**src/rtl/dsec_pkg.sv**
```systemverilog
// Shared constants for the DSEC receive path: key FSM encodings, error code,
// and the DES tables plus a single-DES block function used by the 3DES core.
package dsec_pkg;

    localparam int DES_W = 64;

    localparam logic [1:0] ST_NOKEY = 2'd0;
    localparam logic [1:0] ST_KEY2  = 2'd1;
    localparam logic [1:0] ST_KEY3  = 2'd2;
    localparam logic [1:0] ST_RUN   = 2'd3;

    localparam logic [DES_W-1:0] ERR_NO_KEY = 64'hDEAD_0000_0000_0001;

    // DES tables use the standard 1-based, MSB-first bit numbering.
    localparam int IP_T [64] = '{58, 50, 42, 34, 26, 18, 10, 2, 60, 52, 44, 36, 28, 20, 12, 4,
                                 62, 54, 46, 38, 30, 22, 14, 6, 64, 56, 48, 40, 32, 24, 16, 8,
                                 57, 49, 41, 33, 25, 17,  9, 1, 59, 51, 43, 35, 27, 19, 11, 3,
                                 61, 53, 45, 37, 29, 21, 13, 5, 63, 55, 47, 39, 31, 23, 15, 7};
    localparam int FP_T [64] = '{40, 8, 48, 16, 56, 24, 64, 32, 39, 7, 47, 15, 55, 23, 63, 31,
                                 38, 6, 46, 14, 54, 22, 62, 30, 37, 5, 45, 13, 53, 21, 61, 29,
                                 36, 4, 44, 12, 52, 20, 60, 28, 35, 3, 43, 11, 51, 19, 59, 27,
                                 34, 2, 42, 10, 50, 18, 58, 26, 33, 1, 41,  9, 49, 17, 57, 25};
    localparam int E_T [48] = '{32,  1,  2,  3,  4,  5,  4,  5,  6,  7,  8,  9,
                                 8,  9, 10, 11, 12, 13, 12, 13, 14, 15, 16, 17,
                                16, 17, 18, 19, 20, 21, 20, 21, 22, 23, 24, 25,
                                24, 25, 26, 27, 28, 29, 28, 29, 30, 31, 32,  1};
    localparam int P_T [32] = '{16,  7, 20, 21, 29, 12, 28, 17,  1, 15, 23, 26,  5, 18, 31, 10,
                                 2,  8, 24, 14, 32, 27,  3,  9, 19, 13, 30,  6, 22, 11,  4, 25};
    localparam int PC1_T [56] = '{57, 49, 41, 33, 25, 17,  9,  1, 58, 50, 42, 34, 26, 18,
                                  10,  2, 59, 51, 43, 35, 27, 19, 11,  3, 60, 52, 44, 36,
                                  63, 55, 47, 39, 31, 23, 15,  7, 62, 54, 46, 38, 30, 22,
                                  14,  6, 61, 53, 45, 37, 29, 21, 13,  5, 28, 20, 12,  4};
    localparam int PC2_T [48] = '{14, 17, 11, 24,  1,  5,  3, 28, 15,  6, 21, 10,
                                  23, 19, 12,  4, 26,  8, 16,  7, 27, 20, 13,  2,
                                  41, 52, 31, 37, 47, 55, 30, 40, 51, 45, 33, 48,
                                  44, 49, 39, 56, 34, 53, 46, 42, 50, 36, 29, 32};
    localparam int SBOX [8][64] = '{
        '{14, 4, 13, 1, 2, 15, 11, 8, 3, 10, 6, 12, 5, 9, 0, 7, 0, 15, 7, 4, 14, 2, 13, 1, 10, 6, 12, 11, 9, 5, 3, 8,
          4, 1, 14, 8, 13, 6, 2, 11, 15, 12, 9, 7, 3, 10, 5, 0, 15, 12, 8, 2, 4, 9, 1, 7, 5, 11, 3, 14, 10, 0, 6, 13},
        '{15, 1, 8, 14, 6, 11, 3, 4, 9, 7, 2, 13, 12, 0, 5, 10, 3, 13, 4, 7, 15, 2, 8, 14, 12, 0, 1, 10, 6, 9, 11, 5,
          0, 14, 7, 11, 10, 4, 13, 1, 5, 8, 12, 6, 9, 3, 2, 15, 13, 8, 10, 1, 3, 15, 4, 2, 11, 6, 7, 12, 0, 5, 14, 9},
        '{10, 0, 9, 14, 6, 3, 15, 5, 1, 13, 12, 7, 11, 4, 2, 8, 13, 7, 0, 9, 3, 4, 6, 10, 2, 8, 5, 14, 12, 11, 15, 1,
          13, 6, 4, 9, 8, 15, 3, 0, 11, 1, 2, 12, 5, 10, 14, 7, 1, 10, 13, 0, 6, 9, 8, 7, 4, 15, 14, 3, 11, 5, 2, 12},
        '{7, 13, 14, 3, 0, 6, 9, 10, 1, 2, 8, 5, 11, 12, 4, 15, 13, 8, 11, 5, 6, 15, 0, 3, 4, 7, 2, 12, 1, 10, 14, 9,
          10, 6, 9, 0, 12, 11, 7, 13, 15, 1, 3, 14, 5, 2, 8, 4, 3, 15, 0, 6, 10, 1, 13, 8, 9, 4, 5, 11, 12, 7, 2, 14},
        '{2, 12, 4, 1, 7, 10, 11, 6, 8, 5, 3, 15, 13, 0, 14, 9, 14, 11, 2, 12, 4, 7, 13, 1, 5, 0, 15, 10, 3, 9, 8, 6,
          4, 2, 1, 11, 10, 13, 7, 8, 15, 9, 12, 5, 6, 3, 0, 14, 11, 8, 12, 7, 1, 14, 2, 13, 6, 15, 0, 9, 10, 4, 5, 3},
        '{12, 1, 10, 15, 9, 2, 6, 8, 0, 13, 3, 4, 14, 7, 5, 11, 10, 15, 4, 2, 7, 12, 9, 5, 6, 1, 13, 14, 0, 11, 3, 8,
          9, 14, 15, 5, 2, 8, 12, 3, 7, 0, 4, 10, 1, 13, 11, 6, 4, 3, 2, 12, 9, 5, 15, 10, 11, 14, 1, 7, 6, 0, 8, 13},
        '{4, 11, 2, 14, 15, 0, 8, 13, 3, 12, 9, 7, 5, 10, 6, 1, 13, 0, 11, 7, 4, 9, 1, 10, 14, 3, 5, 12, 2, 15, 8, 6,
          1, 4, 11, 13, 12, 3, 7, 14, 10, 15, 6, 8, 0, 5, 9, 2, 6, 11, 13, 8, 1, 4, 10, 7, 9, 5, 0, 15, 14, 2, 3, 12},
        '{13, 2, 8, 4, 6, 15, 11, 1, 10, 9, 3, 14, 5, 0, 12, 7, 1, 15, 13, 8, 10, 3, 7, 4, 12, 5, 6, 11, 0, 14, 9, 2,
          7, 11, 4, 1, 9, 12, 14, 2, 0, 6, 10, 13, 15, 3, 5, 8, 2, 1, 14, 7, 4, 10, 8, 13, 15, 12, 9, 0, 3, 5, 6, 11}
    };

    function automatic logic [31:0] des_f(input logic [31:0] r, input logic [47:0] k);
        logic [47:0] x;
        logic [31:0] s_out;
        logic [31:0] f;
        logic [5:0]  six;
        for (int j = 0; j < 48; j++) x[47-j] = r[5'(32 - E_T[j])];
        x = x ^ k;
        for (int s = 0; s < 8; s++) begin
            six = x[47-6*s -: 6];
            s_out[31-4*s -: 4] = 4'(SBOX[s][{six[5], six[0], six[4:1]}]);
        end
        for (int i = 0; i < 32; i++) f[31-i] = s_out[5'(32 - P_T[i])];
        return f;
    endfunction

    // Single DES; decryption is the same network with the subkeys applied in reverse.
    function automatic logic [DES_W-1:0] des_crypt(input logic [DES_W-1:0] blk,
                                                   input logic [DES_W-1:0] key,
                                                   input logic             decrypt);
        logic [55:0] cd;
        logic [27:0] c, d;
        logic [47:0] sub [16];
        logic [63:0] perm, pre, res;
        logic [31:0] l, r, t;
        for (int i = 0; i < 56; i++) cd[55-i] = key[6'(64 - PC1_T[i])];
        c = cd[55:28];
        d = cd[27:0];
        for (int n = 0; n < 16; n++) begin
            if (n == 0 || n == 1 || n == 8 || n == 15) begin
                c = {c[26:0], c[27]};
                d = {d[26:0], d[27]};
            end else begin
                c = {c[25:0], c[27:26]};
                d = {d[25:0], d[27:26]};
            end
            cd = {c, d};
            for (int j = 0; j < 48; j++) sub[n][47-j] = cd[6'(56 - PC2_T[j])];
        end
        for (int i = 0; i < 64; i++) perm[63-i] = blk[6'(64 - IP_T[i])];
        l = perm[63:32];
        r = perm[31:0];
        for (int n = 0; n < 16; n++) begin
            t = l ^ des_f(r, decrypt ? sub[15-n] : sub[n]);
            l = r;
            r = t;
        end
        pre = {r, l};
        for (int i = 0; i < 64; i++) res[63-i] = pre[6'(64 - FP_T[i])];
        return res;
    endfunction

endpackage

```
**src/rtl/TripleDES_Decryption.sv**
```systemverilog
// Combinational 3DES EDE inverse: P = D_k1(E_k2(D_k3(C))).
module TripleDES_Decryption
    import dsec_pkg::*;
(
    input  logic [DES_W-1:0] data_in,
    input  logic [DES_W-1:0] key_1,
    input  logic [DES_W-1:0] key_2,
    input  logic [DES_W-1:0] key_3,
    output logic [DES_W-1:0] data_out
);

    logic [DES_W-1:0] w_dec_3;
    logic [DES_W-1:0] w_enc_2;

    assign w_dec_3  = des_crypt(data_in, key_3, 1'b1);
    assign w_enc_2  = des_crypt(w_dec_3, key_2, 1'b0);
    assign data_out = des_crypt(w_enc_2, key_1, 1'b1);

endmodule

```
**src/rtl/dsec_rx.sv**
```systemverilog
// DSEC receiver: key-load FSM, one-word ciphertext stage feeding a 3DES decryptor,
// and a plaintext FIFO drained over the out_valid/out_rcvd handshake.
module dsec_rx
    import dsec_pkg::*;
#(
    parameter int FIFO_DEPTH = 4
) (
    input  logic             clk,
    input  logic             rst_n,
    input  logic [DES_W-1:0] data_in,
    input  logic             key_config,
    input  logic             in_valid,
    output logic             rdy,
    output logic [DES_W-1:0] data_out,
    output logic             out_valid,
    input  logic             out_rcvd,
    output logic             error
);

    localparam int PTR_W = $clog2(FIFO_DEPTH);
    localparam int CNT_W = PTR_W + 1;

    logic [1:0]       r_state;
    logic [DES_W-1:0] r_key_1, r_key_2, r_key_3;
    logic             r_error;
    logic             r_stage_valid;
    logic [DES_W-1:0] r_stage_data;
    logic [DES_W-1:0] r_fifo [FIFO_DEPTH];
    logic [PTR_W-1:0] r_wr_ptr, r_rd_ptr;
    logic [CNT_W-1:0] r_count;

    logic             w_accept, w_key_beat, w_data_beat, w_stage_load;
    logic             w_push, w_pop;
    logic [DES_W-1:0] w_plain;

    // Holding key_config off while a word is staged keeps its keys stable until it is decrypted.
    assign rdy = rst_n
               & ((r_count + CNT_W'(r_stage_valid)) < CNT_W'(FIFO_DEPTH))
               & ~(key_config & r_stage_valid);

    assign w_accept     = in_valid & rdy;
    assign w_key_beat   = w_accept & key_config;
    assign w_data_beat  = w_accept & ~key_config;
    assign w_stage_load = w_data_beat & (r_state == ST_RUN);
    assign w_push       = r_stage_valid;
    assign w_pop        = out_valid & out_rcvd;

    assign out_valid = (r_count != '0);
    assign data_out  = r_error ? ERR_NO_KEY : r_fifo[r_rd_ptr];
    assign error     = r_error;

    always_ff @(posedge clk or negedge rst_n) begin
        if (!rst_n) begin
            r_state <= ST_NOKEY;
            r_key_1 <= '0;
            r_key_2 <= '0;
            r_key_3 <= '0;
            r_error <= 1'b0;
        end else if (w_key_beat) begin
            r_state <= ST_KEY2;
            r_key_1 <= data_in;
            r_error <= 1'b0;
        end else if (w_data_beat) begin
            case (r_state)
                ST_NOKEY: r_error <= 1'b1;
                ST_KEY2: begin
                    r_key_2 <= data_in;
                    r_state <= ST_KEY3;
                end
                ST_KEY3: begin
                    r_key_3 <= data_in;
                    r_state <= ST_RUN;
                end
                default: ;
            endcase
        end
    end

    always_ff @(posedge clk or negedge rst_n) begin
        if (!rst_n) begin
            r_stage_valid <= 1'b0;
            r_stage_data  <= '0;
        end else begin
            r_stage_valid <= w_stage_load;
            if (w_stage_load) r_stage_data <= data_in;
        end
    end

    TripleDES_Decryption u_tdes (
        .data_in  (r_stage_data),
        .key_1    (r_key_1),
        .key_2    (r_key_2),
        .key_3    (r_key_3),
        .data_out (w_plain)
    );

    // NOTE: the FIFO storage is reset too, because data_out must read 0 straight out of reset.
    always_ff @(posedge clk or negedge rst_n) begin
        if (!rst_n) begin
            for (int i = 0; i < FIFO_DEPTH; i++) r_fifo[i] <= '0;
            r_wr_ptr <= '0;
            r_rd_ptr <= '0;
            r_count  <= '0;
        end else begin
            if (w_push) begin
                r_fifo[r_wr_ptr] <= w_plain;
                r_wr_ptr         <= r_wr_ptr + PTR_W'(1);
            end
            if (w_pop) r_rd_ptr <= r_rd_ptr + PTR_W'(1);
            case ({w_push, w_pop})
                2'b10:   r_count <= r_count + CNT_W'(1);
                2'b01:   r_count <= r_count - CNT_W'(1);
                default: ;
            endcase
        end
    end

endmodule

```
**config.mk**
```make
export PLATFORM = ihp-sg13g2
export DESIGN_NAME = dsec_rx
export DESIGN_NICKNAME = d
export VERILOG_FILES = /design/src/rtl/dsec_pkg.sv /design/src/rtl/TripleDES_Decryption.sv /design/src/rtl/dsec_rx.sv
export SDC_FILE = /design/constraint.sdc
export NUM_CORES = 1
export LEC_CHECK = 0
export ABC_AREA = 1
export BUFFER_PORTS_ARGS = -buffer_cell sg13g2_buf_2
export CORE_MARGIN = 18
export CORE_UTILIZATION = 29
export DETAILED_ROUTE_END_ITERATION = 7
export GPL_ROUTABILITY_DRIVEN = 0
export GPL_TIMING_DRIVEN = 0
export PLACE_DENSITY_LB_ADDON = 0.2
export SYNTH_ARGS = -nofsm -noshare
export SYNTH_HDL_FRONTEND = slang
export SYNTH_SLANG_ARGS = --single-unit
export TNS_END_PERCENT = 30
```
**constraint.sdc**
```tcl
create_clock -name clk -period 0.9 [get_ports clk]
set_input_delay 0.18 -clock clk [delete_from_list [all_inputs] [get_ports clk]]
set_output_delay 0.18 -clock clk [all_outputs]
set_load 0.005 [all_outputs]
```
==> summary.md, run 1 <==
| Metric | Value |
|---|---|
| Layout cell share with drive strength beyond 1 | `0.199` |
| Core Region | `between 3000 and 4000 um^2` |
| Final Max Slew Viols | `0` |
| Vias | `680` |
| Worst slack at placement | `-0.126 ns` |
| Slew at the pin closest to its max-slew limit | `between 0.15 and 0.2 ns` |
| Count leader, synth | `buf_1` |
| Dpl cell area | `approximately 1700 um^2` |
| Clock Skews | `between 0.01 and 0.015 ns` |
| Switching pwr | `around 560 uW` |
| Crit Path Class | `register to primary output` |
| Grt ovf | `0` |
| Drt total wl | `between 3000 and 4000 um` |
| Gr usage total | `0.0435` |
| Worst EP required | `approximately 0.7 ns` |
| Fin crit period | `roughly 0.92 ns` |
| CP peak stage delay | `about 0.21 ns` |
| CP Data Arrival Time | `approximately 0.74 ns` |
| Static Leak | `about 0.12 uW` |
| Placed cells | `184` |
| Width of the die | `roughly 99 um` |
| Post-DP HPWL | `around 2800 um` |
| TritonCTS Sinks | `7` |
| CP endpoint kind | `primary output` |
| Design Area, Final | `between 1500 and 2000 um^2` |
| Nets | `between 200 and 300` |
| GRT Metal2 Usage | `0.110` |
| Ranking of synthesized cells by area | `buf_1 40%, dfrbpq_1 30%, nand2_1 4.4%` |
| Min-delay src | `key_config` |
| Period utilization | `1.03` |
| Yosys warns | `1` |
| Critical path origin | `r_stage_valid` |
| RSZ-0062 raised after global routing | `true` |
| Cell Count, Final, Fillers Out | `between 150 and 200` |
| Antenna diode count | `0` |
| Seq pwr share | `0.405` |
| IO Pins | `~140` |
| Sw frac | `0.324` |
| Fmax | `around 1100 MHz` |
| DRC viols | `0` |
| RR Startpoint | `r_count[0]` |
| Htree depth | `1` |
| Post-synthesis cell type count | `20` |
| Clock-pin slew on the worst setup and hold paths | `approximately 0.060 ns` |
| First-pass GRT wire length | `4550 um` |
| Area leader, netlist | `buf_1` |
| Antenna violations before repair | `0` |
| Grt Metal3 use | `0.0691` |
| Synth-to-layout area growth | `61.6%` |
| Worst skew pair latency | `~0.16 ns` |
| Peak supply drop | `approximately 7700 uV` |
| GR peak layer | `Metal2` |
| Max-fanout violation count | `0` |
| DRT iter0 DRCs | `33` |
| Max-Cap Viols | `0` |
| Initial core utilization | `0.305` |
| Global Route Metal4 Usage | `0` |
| Number of synthesized register bits | `7` |
| Outcome | `finished with violations` |
| Tap cells | `0` |
| Vias per inst | `approximately 3.5` |
| Die area | `around 10000 um^2` |
| CP Cell Sequence | `inv_2, nor3_2, nor2b_2, and2_1, buf_2` |
| Main synth FF type | `dfrbpq_1` |
| Post-synthesis average cell area | `between 10 and 15 um^2` |
| Chip height | `between 90 and 100 um` |
| Vias in the first global route | `just under 700` |
| Final setup vio count | `5` |
| Row cnt | `16` |
| HP Class | `input pin to register` |
| I/O Buffers | `19` |
| Slowest CP cell | `dfrbpq_2` |
| Post-synthesis compound-gate area fraction | `0.0469` |
| Tot Pwr | `approximately 1700 uW` |
| XOR/XNOR Fraction of Synth Area | `0.0375` |
| Drt wl/cell | `between 15 and 20 um` |
| Violated checks | `negative setup slack` |
| Int Power | `about 1200 uW` |
| Largest net degree at the start of global routing | `9` |
| Post-synthesis mux area share | `0` |
| Top cell type's share of synthesized area | `0.400` |
| Drt first pass iters | `4` |
| Combinational Power Share | `0.508` |
| Mapped cell area | `approximately 1200 um^2` |
| Post-synth top cells | `64 x buf_1, 7 x dfrbpq_1, 7 x nand2_1, 6 x inv_1` |
| Final WS setup | `-0.0247 ns` |
| Clock share of power | `0.087` |
| Largest family of logic cells by synthesized area | `buffers and inverters` |
| CTS Buffer Depth | `2` |
| Simple-gate share of the synthesized area | `0.180` |
| CTS root buf | `buf_2` |
| CTS buffer count | `3` |
| CTS tree | `built` |
| Slew headroom | `0.940` |
| Pwr/cell area | `between 900 and 1000 nW/um^2` |
| Count of final hold-check violations | `0` |
| Worst Path Max Fanout | `5` |
| Post-Syn Instances | `roughly 110` |
| Final ANT Viol Nets | `0` |
| Startpoint Class | `register` |
| Register area share after synthesis | `0.295` |
## repair_timing
action	CTS	global route
hold buffers	0	0
endpoints found under the setup margin	13	10
setup buffers	6	3
pin swaps	5	3
resized for setup	8	6
## logic make-up after synthesis
kind of cell,Yosys count
and+or+nand+nor,24
DFF,7
AOI/OAI and AO/OA,6
other,1
buffers and inverters,71
xor gates and xnor gates,3
## registers in the layout, indices dropped and copies added (netlist names)
signal,cells
error,1
r_count,3
r_stage_valid,1
r_state,2
## metrics by stage
step / setup TNS, ns / hold WS [ns] / util
floorplan: 0 / 0.239 / -
global placement: -0.445 / 0.292 / 0.448
detailed placement: -0.550 / 0.303 / 0.452
CTS: -0.0573 / 0.168 / 0.481
global route: -0.684 / 0.156 / 0.493
finish: -0.0454 / 0.170 / 0.493
## placed cells by master (no fill, tap or decap), drive strengths merged
master  netlist  final
nor2b         2      2
xnor2         2      2
dfrbpq        7      7
nand4         2      2
and2          1      1
nor3          2      2
nand2b        2      2
inv           7      8
buf          64     96
xor2          1      1
nand2         8      8
o21ai         2      2
a21oi         4      4
nand3         2      2
nor2          5      5
tielo         1     52
## layout make-up
type                            instances  area [um^2]
Sequential cell                         7          350
Multi-Input combinational cell         33          343
Timing Repair Buffer                   29          269
Tie cell                               52          377
Fill cell                             260         1930
Inverter                                7         39.9
Clock inverter                          1         5.44
Clock buffer                            3         27.2
Buffer                                 64          464
## worst max-delay path, delay by kind of cell (launching register included)
family / cells / cell delay (ns)
and+or+nand+nor: 3 / 0.24
DFF: 1 / 0.21
buffers and inverters: 2 / 0.13
## worst paths after layout
check | to | slack, ns | cells past startpoint
setup / recovery | rdy | -0.02 | 5
hold / removal | r_stage_valid | 0.17 | 2
setup reg to reg | r_count[1] | -0.01 | 7
hold reg to reg | r_stage_valid | 0.32 | 2
max in group asynchronous | r_state[1] | 0.63 | 1
min in group asynchronous | r_stage_valid | 0.23 | 1
## per-layer routing
| metal | wire [um] | up-vias | share of wire |
|---|---|---|---|
| Metal5 | 0 | - | 0 |
| Metal4 | 32 | 0 | 0.0097 |
| Metal3 | 1430 | 14 | 0.43 |
| Metal2 | 1840 | 264 | 0.56 |
| Metal1 | - | 402 | - |
## power by group through the flow
| stage | clock [uW] | sequential, uW | combinational, uW |
|---|---|---|---|
| after floorplan | 0 | 691 | 408 |
| after global placement | 0 | 707 | 677 |
| after detailed placement | 0 | 686 | 744 |
| after CTS | 153 | 700 | 833 |
| after global routing | 181 | 716 | 981 |
| final | 151 | 705 | 884 |
(Power assumes the default switching activity.)
==> run 2, diff against run 1 <==
--- a/config.mk
+++ b/config.mk
@@ -11,7 +11,6 @@
 export CORE_UTILIZATION = 29
 export DETAILED_ROUTE_END_ITERATION = 7
 export GPL_ROUTABILITY_DRIVEN = 0
-export GPL_TIMING_DRIVEN = 0
 export PLACE_DENSITY_LB_ADDON = 0.2
 export SYNTH_ARGS = -nofsm -noshare
 export SYNTH_HDL_FRONTEND = slang
==> run 2 against run 1 <==
The flow still finishes with violations (negative setup slack). Design area fell by 25%. Final cell count is 31% lower. Routed wire length fell by 17%. Register-to-register slack improved by 0.02 ns. Global-route usage is 0.64 points lower. Sequential cell count did not move. Via count decreased by 27%. Worst hold slack improved by 0.052 ns. Non-clock buffer count is 61 lower. Core utilization down 13 points. Die area unchanged.
==> summary.md, run 2 (same netlist as run 1, synthesis figures left out) <==
| Metric | Value |
|---|---|
| Final setup vio count | `2 (-3)` |
| Antenna diode count | `0 (unchanged)` |
| RSZ-0062 raised after global routing | `true` |
| Peak supply drop | `4550 uV (-41%)` |
| Outcome | `finished with violations` |
| Most frequent cells in the layout | `52 x tielo, 25 x buf_2, 10 x buf_1, 7 x inv_1, 6 x nand2_1` |
| Wl on Metal2 | `1410 um (-23%)` |
| Final WS setup | `-0.0276 ns (-0.00292 ns)` |
| Die area | `9860 um^2 (unchanged)` |
| Combinational Power Share | `0.454 (-0.054)` |
| Width of the die | `99.3 um (unchanged)` |
| Post-DP HPWL | `2410 um (-14%)` |
| Max reg flops | `3 (unchanged)` |
| Vias per inst | `3.66 (+5.5%)` |
| Reg-to-reg endpoint | `r_state[0]` |
| Fmax | `1080 MHz (-0.32%)` |
| CTS Buffer Depth | `2 (unchanged)` |
| Final ANT Viol Nets | `0 (unchanged)` |
| HP Class | `input pin to register` |
| Reg2reg setup slack | `0.01 ns (+0.02 ns)` |
| Htree depth | `1 (unchanged)` |
| Metal4 Wirelength | `23 um (-28%)` |
| Drt wl/cell | `20.3 um (+20%)` |
| Register Area | `347 um^2 (-1.0%)` |
| TritonCTS Sinks | `7 (unchanged)` |
| Max-fanout violation count | `0 (unchanged)` |
| Clock-pin slew on the worst setup and hold paths | `0.05 ns (about the same)` |
| Biggest register | `r_count` |
| GRT Metal2 Usage | `0.0893 (-0.0209)` |
| Clock Skews | `0.00361 ns (-0.00809 ns)` |
| GR peak layer | `Metal2` |
| Tot Pwr | `1520 uW (-12%)` |
| CTS root buf | `buf_2` |
| Core Region | `3800 um^2 (unchanged)` |
| CTS tree | `built` |
| Static Leak | `0.154 uW (+24%)` |
| Reg2reg path depth | `7 (unchanged)` |
| Antenna violations before repair | `0 (unchanged)` |
| DRT iter0 DRCs | `27 (-18%)` |
| Drt total wl | `2740 um (-17%)` |
| CP Data Arrival Time | `0.75 ns (about the same)` |
| CP endpoint kind | `primary output` |
| Sink of the worst hold path | `r_stage_valid` |
| IO Pins | `136 (unchanged)` |
| Biggest registers after layout | `r_count: 3 flops, r_state: 2 flops` |
| Switching pwr | `496 uW (-12%)` |
| Fin crit period | `0.928 ns (+0.00292 ns)` |
| Drt first pass iters | `4 (unchanged)` |
| Cell Count, Final, Fillers Out | `135 (-31%)` |
| DRC viols | `0 (unchanged)` |
| Int Power | `1030 uW (-13%)` |
| Final Max Slew Viols | `0 (unchanged)` |
| Violated checks | `negative setup slack` |
| Worst skew pair latency | `0.15 ns (about the same)` |
| Layout cell share with drive strength beyond 1 | `0.267 (+0.0677)` |
| Worst EP required | `0.72 ns (about the same)` |
| Crit Path Class | `register to primary output` |
| Metal3 WL | `1310 um (-9.0%)` |
| Filler cells | `257 (-1.2%)` |
| Startpoint Class | `register` |
| Period utilization | `1.03 (+0.00325)` |
| Hold depth | `3 (+1)` |
| Synth-to-layout area growth | `20.6%` |
| CTS buffer count | `3 (unchanged)` |
| Count of final hold-check violations | `0 (unchanged)` |
| Hold Slack | `0.222 ns (+0.0515 ns)` |
| Pwr/cell area | `1090 nW/um^2 (+17%)` |
| Worst Path Max Fanout | `3 (-2)` |
| Commonest non-fill, non-tap cell in the layout | `tielo` |
| I/O Buffers | `19 (unchanged)` |
| Gr usage total | `0.0372 (-0.00636)` |
| First-pass GRT wire length | `3820 um (-16%)` |
| Vias in the first global route | `536 (-21%)` |
| Slew headroom | `0.915 (-0.0246)` |
| Largest net degree at the start of global routing | `9 (unchanged)` |
| Seq pwr share | `0.452 (+0.047)` |
| RR Startpoint | `r_count[1]` |
| Multi-input gate area | `332 um^2 (-3.2%)` |
| Critical path origin | `r_count[1]` |
| Total Neg Setup Slack | `-0.0419 ns (+0.00353 ns)` |
| Row cnt | `16 (unchanged)` |
| Initial core utilization | `0.305 (unchanged)` |
| Nets | `205 (-23%)` |
| Post-CTS Hold Buffers | `0 (unchanged)` |
| Tap cells | `0 (unchanged)` |
| Grt Metal3 use | `0.0626 (-0.00649)` |
| Placed cells | `128 (-30%)` |
| Slew at the pin closest to its max-slew limit | `0.212 ns (+0.0616 ns)` |
| Fin util | `0.368 (-0.125)` |
| Grt ovf | `0 (unchanged)` |
| Global Route Metal4 Usage | `0 (unchanged)` |
| Vias | `494 (-27%)` |
| Max-Cap Viols | `0 (unchanged)` |
| Chip height | `99.3 um (unchanged)` |
| Clock share of power | `0.094 (+0.007)` |
| Min-delay src | `in_valid` |
| Sw frac | `0.326 (+0.00120)` |
## run 2: cell count changes in the layout (fill, tap and decap cells not counted)
cell / before / now
buf_1: 72 / 10
buf_2: 22 / 25
dfrbpq_1: 3 / 5
dfrbpq_2: 4 / 2
buf_4: 1 / 0
buf_8: 1 / 0
nor2b_1: 0 / 1
nor2b_2: 2 / 1
nor3_1: 0 / 1
nor3_2: 2 / 1
## run 2: power by group through the flow
stage,sequential (uW),combinational (uW),clock [uW]
after floorplan,691,408,0
after global placement,680,618,0
after detailed placement,686,630,0
after CTS,686,662,151
after global routing,703,774,160
final,689,691,143
## run 2: worst max-delay path by stage
stage,endpoint,slack [ns],cells after the start
floorplan,r_state[0],0.09,4
global placement,r_state[1],-0.01,7
detailed placement,r_state[1],-0.01,7
CTS,rdy,-0.03,6
global route,rdy,-0.09,6
finish,out_valid,-0.03,5
## run 2: final cells by class
cell class | instances | share of cell area
Sequential cell | 7 | 0.247
Timing Repair Buffer | 32 | 0.194
Multi-Input combinational cell | 33 | 0.237
Inverter | 7 | 0.0285
Tie cell | 52 | 0.269
Clock buffer | 3 | 0.0194
Clock inverter | 1 | 0.00389
## run 2: what timing repair did
item                       CTS  global route
setup buffers                3             0
setup endpoints to repair    4            10
resized for setup            4             6
gates cloned                 0             0
pin swaps                    2             2
## run 2: worst max-delay path, stage by stage, from the launching register on
cell and delay, ns:
dfrbpq_2 0.19, buf_1 0.08, nor2_2 0.09, buf_2 0.10, nand2_1 0.05, buf_2 0.08
## run 2: routing by layer
layer	share of wire	vias up
Metal1	-	278
Metal2	0.51	204
Metal3	0.48	10
Metal4	0.0084	2
Metal5	0.0018	-
## run 2: through the flow
step	area, um^2	setup slack [ns]
3_3_place_gp	1310	-0.0110
3_5_place_dp	1310	-0.0131
2_1_floorplan	1530	0.0919
6_report	1400	-0.0276
5_1_grt	1400	-0.0868
4_1_cts	1380	-0.0349
==> run 3, diff against run 2 <==
--- a/config.mk
+++ b/config.mk
@@ -8,11 +8,12 @@
 export ABC_AREA = 1
 export BUFFER_PORTS_ARGS = -buffer_cell sg13g2_buf_2
 export CORE_MARGIN = 18
-export CORE_UTILIZATION = 29
+export CORE_UTILIZATION = 35
 export DETAILED_ROUTE_END_ITERATION = 7
 export GPL_ROUTABILITY_DRIVEN = 0
 export PLACE_DENSITY_LB_ADDON = 0.2
 export SYNTH_ARGS = -nofsm -noshare
 export SYNTH_HDL_FRONTEND = slang
+export SYNTH_HIERARCHICAL = 1
 export SYNTH_SLANG_ARGS = --single-unit
 export TNS_END_PERCENT = 30
==> run 3 against run 2 <==
The run still ends with negative setup slack unresolved. Clock skew increased by 0.0075 ns. Count of clock-buffer cells in the layout increased by 47. Register-to-register slack got worse by 0.11 ns. Clock power increased to 77 times the previous value. Critical path depth increased by 4. Final cell count increased to 14 times the previous value. Combinational power increased to 27 times the previous value. Synthesized cell count increased to 14 times the previous value. Fmax decreased by 31%. Routed wire length increased to 17 times the previous value.
==> summary.md, run 3 <==
| Metric | Value |
|---|---|
| Sw frac | `0.252 (-0.0733)` |
| Seq pwr share | `0.443 (-0.009)` |
| First-pass GRT wire length | `72900 um (+1800%)` |
| Vias per inst | `5.74 (+57%)` |
| Vias | `10600 (+2000%)` |
| Tap cells | `0 (unchanged)` |
| Most frequent cells in the layout | `311 x o21ai_1, 262 x dfrbpq_1, 251 x nand2_1, 126 x inv_1, 118 x nand2b_1` |
| Worst EP required | `0.72 ns (about the same)` |
| Filler cells | `3801 (+1400%)` |
| Count of final hold-check violations | `0 (unchanged)` |
| Worst slack at placement | `-0.277 ns (-0.264 ns)` |
| Reg-to-reg endpoint | `r_fifo[158]` |
| TritonCTS Sinks | `267 (+260)` |
| Chip height | `295 um (+200%)` |
| Delay-heaviest family, CP | `buffers and inverters` |
| Post-synthesis average cell area | `15.4 um^2 (+48%)` |
| Violated checks | `negative setup slack` |
| I/O Buffers | `71 (+52)` |
| Htree depth | `3 (+2)` |
| Worst Path Max Fanout | `7 (+4)` |
| DRC viols | `0 (unchanged)` |
| Pwr/cell area | `1660 nW/um^2 (+52%)` |
| Final Max Slew Viols | `0 (unchanged)` |
| Initial core utilization | `0.353 (+0.0473)` |
| Critical Path Sink | `data_out[10]` |
| Worst path bufs/invs | `6 (+3)` |
| Crit. path cell count | `9 (+4)` |
| Peak supply drop | `29700 uV (+550%)` |
| Commonest non-fill, non-tap cell in the layout | `o21ai_1` |
| HP Class | `input pin to register` |
| Static Leak | `2.44 uW (+1500%)` |
| Critical path origin | `r_rd_ptr[0]` |
| CTS Buffer Depth | `3 (+1)` |
| Mapped cell area | `23400 um^2 (+1900%)` |
| Nets | `1910 (+830%)` |
| Final setup vio count | `283 (+281)` |
| CP endpoint kind | `primary output` |
| Metal4 Wirelength | `331 um (+1300%)` |
| Final WS setup | `-0.452 ns (-0.424 ns)` |
| Reg2reg setup slack | `-0.10 ns (-0.11 ns)` |
| Post-DP HPWL | `33400 um (+1300%)` |
| Antenna violations before repair | `0 (unchanged)` |
| Cell mode on critical path | `buf_16` |
| RR Startpoint | `r_stage_valid` |
| Design Area, Final | `32300 um^2 (+2200%)` |
| Grt ovf | `0 (unchanged)` |
| Core Region | `66400 um^2 (+1600%)` |
| CTS root buf | `buf_8` |
| Reg2reg path depth | `8 (+1)` |
| Largest net degree at the start of global routing | `9 (unchanged)` |
| Yosys warns | `4 (+3)` |
| Die area | `86800 um^2 (+780%)` |
| Startpoint Class | `register` |
| Layout cell share with drive strength beyond 1 | `0.278 (+0.0118)` |
| CP Cell Sequence | `inv_4, buf_16, buf_16, buf_16, buf_16, nand2b_1, nand3_1, a21oi_1, buf_2` |
| Fin crit period | `1.35 ns (+0.424 ns)` |
| IO Pins | `136 (unchanged)` |
| Period utilization | `1.50 (+0.471)` |
| DRT iter0 DRCs | `363 (+1200%)` |
| Biggest registers after layout | `r_fifo: 256 flops, r_count: 3 flops` |
| Clock-pin slew on the worst setup and hold paths | `0.03 ns (-0.02 ns)` |
| Switching pwr | `13500 uW (+2600%)` |
| Post-Syn Instances | `1525 (+1300%)` |
| Drt first pass iters | `4 (unchanged)` |
| CTS tree | `built` |
| Worst skew pair latency | `0.31 ns (+0.16 ns)` |
| Vias in the first global route | `11300 (+2000%)` |
| Fmax | `740 MHz (-31%)` |
| Slew at the pin closest to its max-slew limit | `0.242 ns (+0.0300 ns)` |
| Combinational Power Share | `0.351 (-0.103)` |
| Max-Cap Viols | `0 (unchanged)` |
| Wl on Metal2 | `24800 um (+1700%)` |
| Max reg flops | `256 (+253)` |
| Int Power | `40000 uW (+3800%)` |
| Total Neg Setup Slack | `-36.70 ns (-36.66 ns)` |
| Slowest CP cell | `dfrbpq_2` |
| Clock Skews | `0.0111 ns (+0.00750 ns)` |
| RSZ-0062 raised after global routing | `true` |
| Fin util | `0.486 (+0.118)` |
| Gr usage total | `0.0691 (+0.0319)` |
| Dpl cell area | `27000 um^2 (+2000%)` |
| Crit Path Class | `register to primary output` |
| Width of the die | `295 um (+200%)` |
| Metal3 WL | `21000 um (+1500%)` |
| Max Used Layer | `Metal4` |
| Row cnt | `68 (+52)` |
| CP Data Arrival Time | `1.17 ns (+0.42 ns)` |
| Clock share of power | `0.206 (+0.112)` |
| Final ANT Viol Nets | `0 (unchanged)` |
| Synth-to-layout area growth | `37.9%` |
| Drt total wl | `46100 um (+1600%)` |
| Antenna diode count | `0 (unchanged)` |
| Slew headroom | `0.903 (-0.0120)` |
| Post-CTS Hold Buffers | `0 (unchanged)` |
| Outcome | `finished with violations` |
| Biggest register | `r_fifo` |
| Max-fanout violation count | `0 (unchanged)` |
| CTS buffer count | `43 (+40)` |
| Drt wl/cell | `25.0 um (+23%)` |
| CP peak stage delay | `0.20 ns (about the same)` |
## run 3: how the worst min path moves through the flow
| stage | from | endpoint | slack (ns) | cells past startpoint |
|---|---|---|---|---|
| floorplan | r_fifo[129] | r_fifo[129] | 0.27 | 2 |
| finish | in_valid | r_state[0] | 0.08 | 3 |
| global placement | r_fifo[208] | r_fifo[208] | 0.27 | 2 |
| CTS | in_valid | r_state[0] | 0.04 | 3 |
| global route | in_valid | r_state[0] | 0.04 | 3 |
| detailed placement | r_fifo[129] | r_fifo[129] | 0.28 | 2 |
## run 3: area by class of cell
type,count,area (um^2),area share
tie cells,64,464,0.0144
clock buffers,50,2070,0.0642
repair buffers,394,7220,0.224
multi-input cells,940,8700,0.270
inverters,131,733,0.0227
flip-flops and latches,267,13100,0.406
## run 3: timing repair
item / CTS / global route
endpoints found under the setup margin: 314 / 325
cloned: 0 / 0
pin swaps: 61 / 57
setup buffers: 13 / 17
resized for setup: 226 / 144
## run 3: power by group through the flow
stage / clock network (uW) / logic [uW] / registers (uW)
CTS: 11100 / 16500 / 23600
global route: 11600 / 20600 / 24000
global placement: 0 / 13900 / 23600
floorplan: 0 / 7930 / 23100
finish: 11000 / 18800 / 23700
detailed placement: 0 / 14000 / 23600
## run 3: worst reg2reg max path: cells and delay by family (launching register included)
kind	cells	stage delay [ns]
AOI/OAI and AO/OA	1	0.05
buffers and inverters	5	0.47
DFF	1	0.20
and+or+nand+nor	2	0.16
## run 3: through the flow
step	power, uW	hold WS [ns]	cells
2_1_floorplan	31000	0.266	1588
3_3_place_gp	37500	0.274	1764
3_5_place_dp	37700	0.277	1768
4_1_cts	51300	0.0449	1830
5_1_grt	56200	0.0415	1846
6_report	53500	0.0785	1846
## run 3: metal layers
metal,up-vias,track usage
Metal3,77,0.118
Metal1,5702,-
Metal4,0,0
Metal5,-,0
Metal2,4814,0.162
